--- src/rtl/synth_voice_bank_if.sv ---
// Note-command channel from the MIDI interpreter into synth_voice_bank.
// The interpreter drives the command; the voice bank returns ready.
interface synth_voice_bank_if #(
    parameter int unsigned ACC_WIDTH = 16
);
    logic                 cmd_valid;
    logic                 cmd_ready;
    logic                 cmd_note_on;
    logic [6:0]           cmd_note;
    logic [ACC_WIDTH-1:0] cmd_phase_inc;

    modport master (
        output cmd_valid, cmd_note_on, cmd_note, cmd_phase_inc,
        input  cmd_ready
    );

    modport slave (
        input  cmd_valid, cmd_note_on, cmd_note, cmd_phase_inc,
        output cmd_ready
    );
endinterface

--- src/rtl/synth_voice_bank.sv ---
// Polyphonic phase-accumulator voice bank: allocates voices to notes and mixes all voices per sample tick.
// Optional voice stealing on a full bank is enabled by defining SYNTH_VOICE_STEAL_EN.
module synth_voice_bank #(
    parameter int unsigned NUM_VOICES    = 4,
    parameter int unsigned ACC_WIDTH     = 16,
    parameter int unsigned DAC_WIDTH     = 12,
    parameter int unsigned SIN_ADDR_BITS = 8
) (
    input  logic                  i_Clk,
    input  logic                  reset,
    input  logic                  sample_tick,
    input  logic [1:0]            waveform_sel,
    synth_voice_bank_if.slave     cmd,
    output logic [DAC_WIDTH-1:0]  audio_out,
    output logic                  sample_valid,
    output logic [NUM_VOICES-1:0] voice_active,
    output logic                  tick_dropped,
    output logic                  note_dropped
);
    localparam int unsigned VW        = (NUM_VOICES > 1) ? $clog2(NUM_VOICES) : 1;
    localparam int unsigned LOG2NV    = $clog2(NUM_VOICES);
    localparam int unsigned MW        = DAC_WIDTH + LOG2NV;
    localparam int unsigned ROM_DEPTH = 1 << SIN_ADDR_BITS;
    localparam int unsigned MID       = 1 << (DAC_WIDTH - 1);
    localparam int unsigned FRAC      = 28;
    localparam longint      TWO_PI_Q  = 64'sd1686629713;
    localparam longint      HALF_PI_Q = 64'sd421657428;
    localparam longint      ROUND_Q   = 64'sd134217728;
    localparam logic [VW-1:0] LAST    = VW'(NUM_VOICES - 1);

    typedef enum logic [1:0] {ST_IDLE, ST_MIX, ST_DRAIN} state_t;

    // Elaboration-time sine entry in Q28 fixed point: quadrant fold plus Taylor series.
    function automatic int sine_entry(input int a);
        longint q, r, x, x2, term, sum, prod;
        int     quarter;
        quarter = int'(ROM_DEPTH / 4);
        q = longint'(a / quarter);
        r = longint'(a % quarter);
        x = (r * TWO_PI_Q) / longint'(ROM_DEPTH);
        if (q == 1 || q == 3) x = HALF_PI_Q - x;
        x2   = (x * x) >>> FRAC;
        term = x;
        sum  = x;
        for (int k = 1; k <= 8; k++) begin
            term = -((term * x2) >>> FRAC) / longint'((2 * k) * (2 * k + 1));
            sum  = sum + term;
        end
        if (q >= 2) sum = -sum;
        prod = longint'(MID - 1) * sum;
        if (prod >= 0) return int'(MID) + int'((prod + ROUND_Q) >>> FRAC);
        else           return int'(MID) - int'((-prod + ROUND_Q) >>> FRAC);
    endfunction

    logic [DAC_WIDTH-1:0] sine_rom [ROM_DEPTH];
    for (genvar a = 0; a < ROM_DEPTH; a++) begin : g_rom
        localparam logic [DAC_WIDTH-1:0] ENTRY = DAC_WIDTH'(sine_entry(a));
        assign sine_rom[a] = ENTRY;
    end

    state_t state_q, state_d;
    logic [VW-1:0] idx_q;
    logic cmd_ready_c, start_mix_c, issue_c, drain_c, tick_drop_c;

    logic [NUM_VOICES-1:0] active_q;
    logic [6:0]            note_q  [NUM_VOICES];
    logic [ACC_WIDTH-1:0]  inc_q   [NUM_VOICES];
    logic [ACC_WIDTH-1:0]  phase_q [NUM_VOICES];

    // State register
    always_ff @(posedge i_Clk) begin
        if (reset) state_q <= ST_IDLE;
        else       state_q <= state_d;
    end

    // Next-state logic
    always_comb begin
        state_d = state_q;
        case (state_q)
            ST_IDLE:  if (sample_tick) state_d = ST_MIX;
            ST_MIX:   if (idx_q == LAST) state_d = ST_DRAIN;
            ST_DRAIN: state_d = ST_IDLE;
            default:  state_d = ST_IDLE;
        endcase
    end

    // Control decode; a tick outranks a command in IDLE
    always_comb begin
        cmd_ready_c = 1'b0;
        start_mix_c = 1'b0;
        issue_c     = 1'b0;
        drain_c     = 1'b0;
        tick_drop_c = 1'b0;
        case (state_q)
            ST_IDLE: begin
                cmd_ready_c = !sample_tick;
                start_mix_c = sample_tick;
            end
            ST_MIX: begin
                issue_c     = 1'b1;
                tick_drop_c = sample_tick;
            end
            ST_DRAIN: begin
                drain_c     = 1'b1;
                tick_drop_c = sample_tick;
            end
            default: ;
        endcase
    end

    assign cmd.cmd_ready = cmd_ready_c;
    assign voice_active  = active_q;

    always_ff @(posedge i_Clk) begin
        if (reset)        idx_q <= '0;
        else if (issue_c) idx_q <= (idx_q == LAST) ? '0 : idx_q + VW'(1);
        else              idx_q <= '0;
    end

    // Lowest-index active voice holding the note, and lowest-index free voice
    logic          accept_c, any_hit_c, any_free_c;
    logic [VW-1:0] hit_idx_c, free_idx_c;
    always_comb begin
        accept_c   = cmd.cmd_valid && cmd_ready_c;
        any_hit_c  = 1'b0;
        any_free_c = 1'b0;
        hit_idx_c  = '0;
        free_idx_c = '0;
        for (int v = int'(NUM_VOICES) - 1; v >= 0; v--) begin
            if (active_q[v] && note_q[v] == cmd.cmd_note) begin
                any_hit_c = 1'b1;
                hit_idx_c = VW'(v);
            end
            if (!active_q[v]) begin
                any_free_c = 1'b1;
                free_idx_c = VW'(v);
            end
        end
    end

`ifdef SYNTH_VOICE_STEAL_EN
    logic [VW-1:0] steal_ptr_q;
`endif

    // Voice state: phase advance during MIX, note allocation while IDLE
    always_ff @(posedge i_Clk) begin
        if (reset) begin
            active_q <= '0;
            for (int v = 0; v < int'(NUM_VOICES); v++) begin
                note_q[v]  <= '0;
                inc_q[v]   <= '0;
                phase_q[v] <= '0;
            end
`ifdef SYNTH_VOICE_STEAL_EN
            steal_ptr_q <= '0;
`endif
        end else begin
            if (issue_c && active_q[idx_q])
                phase_q[idx_q] <= phase_q[idx_q] + inc_q[idx_q];
            if (accept_c) begin
                if (cmd.cmd_note_on) begin
                    if (any_hit_c) begin
                        phase_q[hit_idx_c] <= '0;
                        inc_q[hit_idx_c]   <= cmd.cmd_phase_inc;
                    end else if (any_free_c) begin
                        active_q[free_idx_c] <= 1'b1;
                        note_q[free_idx_c]   <= cmd.cmd_note;
                        inc_q[free_idx_c]    <= cmd.cmd_phase_inc;
                        phase_q[free_idx_c]  <= '0;
                    end
`ifdef SYNTH_VOICE_STEAL_EN
                    else begin
                        note_q[steal_ptr_q]  <= cmd.cmd_note;
                        inc_q[steal_ptr_q]   <= cmd.cmd_phase_inc;
                        phase_q[steal_ptr_q] <= '0;
                        steal_ptr_q <= (steal_ptr_q == LAST) ? '0 : steal_ptr_q + VW'(1);
                    end
`endif
                end else if (any_hit_c) begin
                    active_q[hit_idx_c] <= 1'b0;
                end
            end
        end
    end

    // Waveform shaping from the pre-advance phase
    logic [ACC_WIDTH-1:0]     cur_phase_c;
    logic [SIN_ADDR_BITS-1:0] rom_addr_c;
    logic [DAC_WIDTH-1:0]     shape_c;
    assign cur_phase_c = phase_q[idx_q];
    assign rom_addr_c  = cur_phase_c[ACC_WIDTH-1 -: SIN_ADDR_BITS];
    always_comb begin
        shape_c = '0;
        case (waveform_sel)
            2'b00: shape_c = cur_phase_c[ACC_WIDTH-1 -: DAC_WIDTH];
            2'b01: shape_c = {DAC_WIDTH{cur_phase_c[ACC_WIDTH-1]}};
            2'b10: shape_c = cur_phase_c[ACC_WIDTH-1] ? ~cur_phase_c[ACC_WIDTH-2 -: DAC_WIDTH]
                                                      :  cur_phase_c[ACC_WIDTH-2 -: DAC_WIDTH];
            default: shape_c = '0;
        endcase
    end

    logic                 pipe_vld_q, pipe_act_q, pipe_sine_q;
    logic [DAC_WIDTH-1:0] shape_q, rom_q;
    always_ff @(posedge i_Clk) begin
        if (reset) begin
            pipe_vld_q  <= 1'b0;
            pipe_act_q  <= 1'b0;
            pipe_sine_q <= 1'b0;
            shape_q     <= '0;
            rom_q       <= '0;
        end else begin
            pipe_vld_q  <= issue_c;
            pipe_act_q  <= active_q[idx_q];
            pipe_sine_q <= (waveform_sel == 2'b11);
            shape_q     <= shape_c;
            rom_q       <= sine_rom[rom_addr_c];
        end
    end

    // Signed mixer; the sum of NUM_VOICES offset-removed samples always fits MW bits
    logic [DAC_WIDTH-1:0] wave_c;
    logic signed [MW-1:0] contrib_c, acc_q, acc_next_c;
    assign wave_c     = pipe_sine_q ? rom_q : shape_q;
    assign contrib_c  = (pipe_vld_q && pipe_act_q) ? (MW'(wave_c) - MW'(MID)) : '0;
    assign acc_next_c = acc_q + contrib_c;

    always_ff @(posedge i_Clk) begin
        if (reset)            acc_q <= '0;
        else if (start_mix_c) acc_q <= '0;
        else if (pipe_vld_q)  acc_q <= acc_next_c;
    end

    always_ff @(posedge i_Clk) begin
        if (reset) begin
            audio_out    <= DAC_WIDTH'(MID);
            sample_valid <= 1'b0;
            tick_dropped <= 1'b0;
            note_dropped <= 1'b0;
        end else begin
            sample_valid <= drain_c;
            tick_dropped <= tick_drop_c;
            if (drain_c)
                audio_out <= DAC_WIDTH'(acc_next_c >>> LOG2NV) + DAC_WIDTH'(MID);
`ifdef SYNTH_VOICE_STEAL_EN
            note_dropped <= 1'b0;
`else
            note_dropped <= accept_c && cmd.cmd_note_on && !any_hit_c && !any_free_c;
`endif
        end
    end
endmodule
--- src/flat_wrapper.sv ---
// flat-port wrapper written by rule: the top's interface ports become plain ports
module synth_voice_bank_flat 
#(
    parameter int unsigned NUM_VOICES    = 4,
    parameter int unsigned ACC_WIDTH     = 16,
    parameter int unsigned DAC_WIDTH     = 12,
    parameter int unsigned SIN_ADDR_BITS = 8
)
  (i_Clk, reset, sample_tick, waveform_sel, audio_out, sample_valid, voice_active, tick_dropped, note_dropped, cmd_cmd_valid, cmd_cmd_note_on, cmd_cmd_note, cmd_cmd_phase_inc, cmd_cmd_ready);
  synth_voice_bank_if #(.ACC_WIDTH(ACC_WIDTH)) cmd_i ();
  input  logic i_Clk;
  input  logic reset;
  input  logic sample_tick;
  input  logic [1:0] waveform_sel;
  output logic [DAC_WIDTH-1:0] audio_out;
  output logic sample_valid;
  output logic [NUM_VOICES-1:0] voice_active;
  output logic tick_dropped;
  output logic note_dropped;
  input wire logic [$bits(cmd_i.cmd_valid)-1:0] cmd_cmd_valid;
  input wire logic [$bits(cmd_i.cmd_note_on)-1:0] cmd_cmd_note_on;
  input wire logic [$bits(cmd_i.cmd_note)-1:0] cmd_cmd_note;
  input wire logic [$bits(cmd_i.cmd_phase_inc)-1:0] cmd_cmd_phase_inc;
  output wire logic [$bits(cmd_i.cmd_ready)-1:0] cmd_cmd_ready;
  assign cmd_i.cmd_valid = cmd_cmd_valid;
  assign cmd_i.cmd_note_on = cmd_cmd_note_on;
  assign cmd_i.cmd_note = cmd_cmd_note;
  assign cmd_i.cmd_phase_inc = cmd_cmd_phase_inc;
  assign cmd_cmd_ready = cmd_i.cmd_ready;
  synth_voice_bank #(.NUM_VOICES(NUM_VOICES), .ACC_WIDTH(ACC_WIDTH), .DAC_WIDTH(DAC_WIDTH), .SIN_ADDR_BITS(SIN_ADDR_BITS)) u_core (.i_Clk(i_Clk), .reset(reset), .sample_tick(sample_tick), .waveform_sel(waveform_sel), .cmd(cmd_i), .audio_out(audio_out), .sample_valid(sample_valid), .voice_active(voice_active), .tick_dropped(tick_dropped), .note_dropped(note_dropped));
endmodule
--- config.mk ---
export PLATFORM = ihp-sg13g2
export DESIGN_NAME = synth_voice_bank_flat
export DESIGN_NICKNAME = d
export VERILOG_FILES = /design/src/rtl/synth_voice_bank_if.sv /design/src/rtl/synth_voice_bank.sv /design/src/flat_wrapper.sv
export SDC_FILE = /design/constraint.sdc
export NUM_CORES = 1
export LEC_CHECK = 0
export ABC_AREA = 1
export BUFFER_PORTS_ARGS = -buffer_cell sg13g2_buf_2
export CAP_MARGIN = 30
export CORE_AREA = 20 20 332 335
export CTS_CLUSTER_SIZE = 5
export DETAILED_ROUTE_END_ITERATION = 10
export DIE_AREA = 0 0 352 355
export GPL_ROUTABILITY_DRIVEN = 1
export GPL_TIMING_DRIVEN = 0
export PLACE_DENSITY_LB_ADDON = 0.25
export SYNTH_ARGS = -nofsm -noshare
export SYNTH_HDL_FRONTEND = slang
export SYNTH_SLANG_ARGS = --single-unit
--- constraint.sdc ---
create_clock -name i_Clk -period 4.25 [get_ports i_Clk]
set_input_delay 0.85 -clock i_Clk [delete_from_list [all_inputs] [get_ports i_Clk]]
set_output_delay 0.85 -clock i_Clk [all_outputs]
set_load 0.005 [all_outputs]
==> results of run 1 <==
-- where the power goes --
| group | total, mW | switching [mW] | internal [mW] |
|---|---|---|---|
| Combinational | 0.554 | 0.386 | 0.167 |
| Sequential | 2.88 | 0.0126 | 2.87 |
| Clock | 2.73 | 0.781 | 1.94 |
| Total | 6.17 | 1.18 | 4.98 |
-- cell usage in the layout (no fill, tap or decap) --
cell type | netlist | layout
xnor2_1 | 21 | 21
a221oi_1 | 36 | 36
nand4_1 | 11 | 11
a21oi_1 | 132 | 132
inv_2 | 10 | 11
nand2b_2 | 1 | 1
nor2_2 | 5 | 5
nand3b_1 | 9 | 9
dfrbpq_1 | 220 | 220
buf_16 | 1 | 58
buf_1 | 59 | 135
inv_16 | 1 | 1
nor3_1 | 50 | 50
buf_2 | 28 | 73
nor4_1 | 2 | 2
or2_1 | 2 | 2
o21ai_1 | 230 | 230
buf_8 | 3 | 3
and3_1 | 2 | 2
nor2_1 | 257 | 257
a21o_1 | 8 | 8
nor2b_2 | 1 | 1
nor2b_1 | 35 | 35
nand2_1 | 309 | 309
a22oi_1 | 18 | 18
buf_4 | 5 | 5
nand2b_1 | 18 | 18
nand3_1 | 67 | 67
inv_1 | 211 | 210
inv_8 | 2 | 2
xor2_1 | 16 | 16
mux2_1 | 16 | 16
inv_4 | 1 | 1
tiehi | 1 | 220
and2_1 | 5 | 5
nand2_2 | 18 | 18
-- state kept, by name, summed over array words and instances (netlist names) --
register             count
u_core.inc_q            64
u_core.note_dropped      1
u_core.tick_dropped      1
u_core.state_q           2
u_core.acc_q            14
u_core.rom_q            12
u_core.pipe_sine_q       1
u_core.shape_q          12
u_core.audio_out        12
u_core.phase_q          64
u_core.note_q           28
u_core.idx_q             2
u_core.pipe_vld_q        1
u_core.sample_valid      1
u_core.voice_active      4
u_core.pipe_act_q        1
-- cell families (layout without fill, tap and decap cells) --
| group | after synthesis | in the layout | synth area share, % |
|---|---|---|---|
| AOI/OAI and AO/OA | 424 | 424 | 17.0 |
| other | 1 | 220 | 0.0300 |
| buffers and inverters | 321 | 499 | 9.00 |
| DFF | 220 | 220 | 44.6 |
| xor gates and xnor gates | 37 | 37 | 2.22 |
| muxes | 16 | 16 | 1.20 |
| and+or+nand+nor | 792 | 792 | 26.0 |
-- area by class of cell --
cell class              count  area, µm²
plain buffers              96        871
clock buffers              57       2590
fillers                  6573      67300
inverters                 225       1300
multi-input cells        1269      11200
flip-flops and latches    220      10800
tie cells                 220       1600
repair buffers            121        960
-- layer usage --
layer / share of wire (%) / track usage, % / wire (µm) / vias to the layer above
Metal2: 45 / 13.8 / 27700 / 5848
Metal4: 6.2 / 0.511 / 3810 / 57
Metal5: 0.73 / 0.0192 / 445 / -
Metal1: - / - / - / 6662
Metal3: 48 / 11.3 / 29400 / 475
-- metrics by stage --
step / area (µm²) / setup WS, ns / total power [mW] / cells
after detailed placement: 26700 / 0.106 / 3.44 / 2151
after CTS: 29300 / 0.0848 / 6.18 / 2208
after global routing: 29300 / 0.00745 / 6.34 / 2208
after global placement: 26100 / 0.690 / 3.42 / 2071
after floorplan: 25800 / 1.63 / 3.25 / 2030
final: 29300 / 0.327 / 6.17 / 2208
-- final timing paths --
| check | from | end | slack (ns) | cells after the start |
|---|---|---|---|---|
| worst max-delay path | u_core.idx_q[0] | u_core.rom_q[1] | 0.33 | 25 |
| worst min-delay path | u_core.phase_q[2][9] | u_core.phase_q[2][9] | 0.29 | 2 |
| worst max register to register | u_core.idx_q[0] | u_core.rom_q[1] | 0.33 | 25 |
| worst min register to register | u_core.phase_q[2][9] | u_core.phase_q[2][9] | 0.29 | 2 |
-- tightest hold or removal path: cells and delay by family, from the launching register on --
kind	cells	cell delay [ns]
DFF	1	0.17
and+or+nand+nor	1	0.04
AOI/OAI and AO/OA	1	0.04
==> metrics.md, run 1 <==
| Metric | Value |
|---|---|
| Main flop type after synthesis | `dfrbpq_1` |
| Min Clock Period, post-route | `3.92 ns` |
| # hold bufs at CTS | `0` |
| Relative slew margins | `83.3%` |
| Final WL | `61,300 µm` |
| Syn Area/Cell | `13.3 µm²` |
| Crit-path max cell delay | `0.26 ns` |
| Synth area leader | `dfrbpq_1` |
| Pwr Density | `210 nW/µm²` |
| CP bufs+invs | `17` |
| Maximum VDD drop | `approximately 11,000 µV` |
| Cell Rows | `82` |
| CP delay by family, top | `buffers and inverters` |
| Cts repair resizes | `0` |
| Worst hold path class | `register to register` |
| Layout Nets | `approximately 2,200` |
| Post-CTS setup buffers | `0` |
| Final Setup Violations | `0` |
| Die X-Extent | `352 µm` |
| DRT Pass-1 Iters | `5` |
| TritonCTS buffer count | `53` |
| CTS Sinks | `220` |
| Crit path max fanout | `8` |
| Post-synth cell types | `36` |
| CTS tree | `done` |
| Share of layout cells above drive strength 1 | `under 10%` |
| Outcome | `finished clean` |
| Initial DRC Count | `slightly below 900` |
| Slew Limit Fails | `0` |
| Root Buffer | `buf_16` |
| Vias per cell | `just under 6` |
| Fin crit share | `92.3%` |
| Seq cells post-synth | `220` |
| Unrepaired setup endpoints after global routing | `false` |
| CP Launch Type | `register` |
| Fin util | `30.3%` |
| Drt wl/cell | `27.8 µm` |
| Initial core utilization | `25.0%` |
| Synth cell count leaders | `309 x nand2_1, 257 x nor2_1, 230 x o21ai_1` |
| First-pass GRT wire length | `a little over 90,000 µm` |
| FMAX | `~250 MHz` |
| DP HPWL | `48,300 µm` |
| CTS Buffer Depth | `3` |
| Overflow after GRT | `0` |
| IO Count | `50` |
| Clk_skew | `0.00730 ns` |
| Worst hold margin | `0.287 ns` |
| Routed Antenna Nets | `0` |
| Final Hold Vio Count | `0` |
| Ant. Diodes | `0` |
| Setup TNS | `0 ns` |
| Cell area after synthesis | `24,200 µm²` |
| Slowest stage cell on the critical path | `buf_1` |
| Routability cong. | `~0.51` |
| Skew-Pair Late Insertion Delay | `0.27 ns` |
| TAP cells | `0` |
| Synth top area cells | `dfrbpq_1 45%, nand2_1 9.3%, o21ai_1 8.6%` |
| Worst Tran Pin Value | `0.420 ns` |
| Die area | `125,000 µm²` |
| Input/output buffers | `41` |
| Vias in the first global route | `approximately 13,000` |
| Drt drc | `0` |
| Clock-pin slew on the worst setup and hold paths | `around 0.020 ns` |
| Syn. warnings | `1` |
| Post-synth top area share | `44.6%` |
| Largest net degree at the start of global routing | `9` |
| Max-fanout violation count | `0` |
| Post-synthesis sequential area ratio | `44.6%` |
| CP Capture Type | `register` |
| Required time of the critical path | `4.38 ns` |
| Initial antenna violation count | `0` |
| WP data arrival | `4.06 ns` |
| CTS H-tree depth | `3` |
| Tot GR Track Use | `between 6 and 7%` |
| Synthesis-to-finish area growth | `21.3%` |
| Die Ht | `355 µm` |
| Crit Path Class | `register to register` |
| Static leakage | `4320 nW` |
| Max Cap Violations | `0` |
| Count leader, synth | `nand2_1` |
| Most common cell on crit path | `buf_1` |
| Core Region | `a little under 100,000 µm²` |
| Vias | `13,000` |
| Post-synthesis cell count | `1,811` |
No activity file was read; power rests on OpenSTA's default activity.
==> inputs of run 2 (changes only) <==
--- a/config.mk
+++ b/config.mk
@@ -8,6 +8,8 @@
 export ABC_AREA = 1
 export BUFFER_PORTS_ARGS = -buffer_cell sg13g2_buf_2
 export CAP_MARGIN = 30
+export CELL_PAD_IN_SITES_DETAIL_PLACEMENT = 1
+export CELL_PAD_IN_SITES_GLOBAL_PLACEMENT = 1
 export CORE_AREA = 20 20 332 335
 export CTS_CLUSTER_SIZE = 5
 export DETAILED_ROUTE_END_ITERATION = 10
==> metrics.md, run 2 (synthesis gave the netlist of run 1 again) <==
| Metric | Value |
|---|---|
| Outcome | `finished clean` |
| Metal3 wire len | `31,700 µm` |
| Crit Path Class | `register to register` |
| Overflow after GRT | `0` |
| Placed cells | `2,151` |
| CTS Sinks | `220` |
| Ant. Diodes | `0` |
| Design Power | `6.20 mW` |
| Most common cell after layout, fill and taps aside | `nand2_1` |
| Drt drc | `0` |
| Largest net degree at the start of global routing | `9` |
| CTS H-tree depth | `3` |
| Post-DP Area | `26,700 µm²` |
| Origin of the critical flop-to-flop path | `u_core.idx_q[0]` |
| Crit-path max cell delay | `0.24 ns` |
| Initial antenna violation count | `0` |
| Min Clock Period, post-route | `~3.9 ns` |
| Root Buffer | `buf_16` |
| Tot GR Track Use | `6.98%` |
| Fin crit share | `just over 90%` |
| Die X-Extent | `between 300 and 400 µm` |
| Setup crit start | `u_core.idx_q[0]` |
| Share of layout cells above drive strength 1 | `slightly above 8%` |
| Final WL | `67,000 µm` |
| DP HPWL | `53,600 µm` |
| Post-route cell area | `between 20,000 and 30,000 µm²` |
| TritonCTS buffer count | `53` |
| Synthesis-to-finish area growth | `21.3%` |
| Max-fanout violation count | `0` |
| Skew-Pair Late Insertion Delay | `0.28 ns` |
| Initial core utilization | `about 25%` |
| Static leakage | `around 4100 nW` |
| Die area | `between 100,000 and 150,000 µm²` |
| Setup TNS | `0 ns` |
| Initial DRC Count | `approximately 650` |
| Vias | `12,900` |
| Most frequent cells in the layout | `309 x nand2_1, 256 x nor2_1, 230 x o21ai_1` |
| TAP cells | `0` |
| Relative slew margins | `80.2%` |
| CP Capture Type | `register` |
| CTS Buffer Depth | `3` |
| Maximum VDD drop | `3100 µV` |
| Required time of the critical path | `between 4 and 5 ns` |
| Crit path max fanout | `8` |
| Layout Nets | `~2,200` |
| Clock-pin slew on the worst setup and hold paths | `roughly 0.020 ns` |
| Input/output buffers | `41` |
| FMAX | `255 MHz` |
| WP data arrival | `4.04 ns` |
| Routability cong. | `0.514` |
| First-pass GRT wire length | `approximately 100,000 µm` |
| IO Count | `50` |
| CTS tree | `done` |
| Unrepaired setup endpoints after global routing | `false` |
| Pwr Density | `211 nW/µm²` |
| DR WL Metal4 | `2380 µm` |
| CP delay by family, top | `buffers and inverters` |
| Slew Limit Fails | `0` |
| Core Region | `between 90,000 and 100,000 µm²` |
| Die Ht | `355 µm` |
| DRT Pass-1 Iters | `4` |
| Worst hold path class | `register to register` |
| Fin util | `a little under a third` |
| Final cell count without fillers | `2,208` |
| Vias per cell | `5.86` |
| Routed Antenna Nets | `0` |
| Max Cap Violations | `0` |
| CP bufs+invs | `15` |
| Final Setup Violations | `0` |
| Worst Tran Pin Value | `0.497 ns` |
| Vias in the first global route | `13,700` |
| Final Hold Vio Count | `0` |
| DRT Metal2 WL | `32,700 µm` |
| Cell Rows | `82` |
| Clk_skew | `0.00692 ns` |
| HP Start | `u_core.phase_q[3][1]` |
| CP Launch Type | `register` |
| Most common cell on crit path | `buf_1` |
| Drt wl/cell | `30.3 µm` |
| Fillers | `7,213` |
| Top sig layer | `Metal5` |
| Top Registers | `u_core.inc_q x64, u_core.phase_q x64, u_core.note_q x28` |
| Slowest stage cell on the critical path | `buf_1` |
-- run 2: changes by cell type in the layout (fill, tap and decap cells not counted) --
| cell | before | now |
|---|---|---|
| buf_2 | 73 | 72 |
| nor2_2 | 5 | 6 |
| buf_1 | 135 | 136 |
| nor2_1 | 257 | 256 |
-- run 2: per-layer routing --
metal / vias up / track usage [%]
Metal5: - / 0.0220
Metal4: 18 / 0.260
Metal3: 304 / 12.2
Metal2: 5955 / 15.7
Metal1: 6663 / -
-- run 2: worst register-to-register path: stages, from the launching register on --
cell	delay (ns)
dfrbpq_1	0.21
buf_16	0.09
buf_2	0.18
nand2_2	0.10
buf_8	0.09
buf_1	0.24
inv_8	0.06
buf_2	0.17
buf_2	0.16
buf_1	0.21
nand2_1	0.10
o21ai_1	0.05
nor2_1	0.06
buf_1	0.12
buf_1	0.19
inv_2	0.15
buf_1	0.15
buf_1	0.22
buf_1	0.20
buf_2	0.21
nand2_1	0.22
o21ai_1	0.09
o21ai_1	0.09
a21oi_1	0.19
o21ai_1	0.08
a221oi_1	0.16
-- run 2: cell type report --
class	instances	area, µm²	share of cell area [%]
Buffer	96	871	2.97
Tie cell	220	1600	5.45
Inverter	225	1300	4.45
Clock buffer	57	2590	8.82
Timing Repair Buffer	121	958	3.27
Sequential cell	220	10800	36.8
Multi-Input combinational cell	1269	11200	38.3
-- run 2: through the flow --
step | worst slack [ns] | hold WS, ns
after floorplan | 1.63 | 0.268
after global placement | 0.777 | 0.278
after detailed placement | -0.124 | 0.282
after CTS | 0.00455 | 0.290
after global routing | 0.00469 | 0.305
final | 0.327 | 0.288
-- run 2: repair_timing --
action	in CTS	in global routing
endpoints found under the hold margin	0	0
hold buffers	0	0
cloned	0	0
endpoints found under the setup margin	2	7
setup buffers	0	0
pin swaps	0	0
gates resized for setup	1	4
-- run 2: where the power goes --
group / switching [mW] / internal, mW / total, mW
registers: 0.0127 / 2.87 / 2.88
clock network: 0.796 / 1.94 / 2.74
logic: 0.402 / 0.167 / 0.570
total: 1.21 / 4.98 / 6.20
-- run 2: path summary, 6_finish.rpt --
path                          end  slack (ns)  cells past startpoint
min          u_core.phase_q[3][1]        0.29                      2
max               u_core.rom_q[6]        0.33                     25
max reg2reg       u_core.rom_q[6]        0.33                     25
min reg2reg  u_core.phase_q[3][1]        0.29                      2
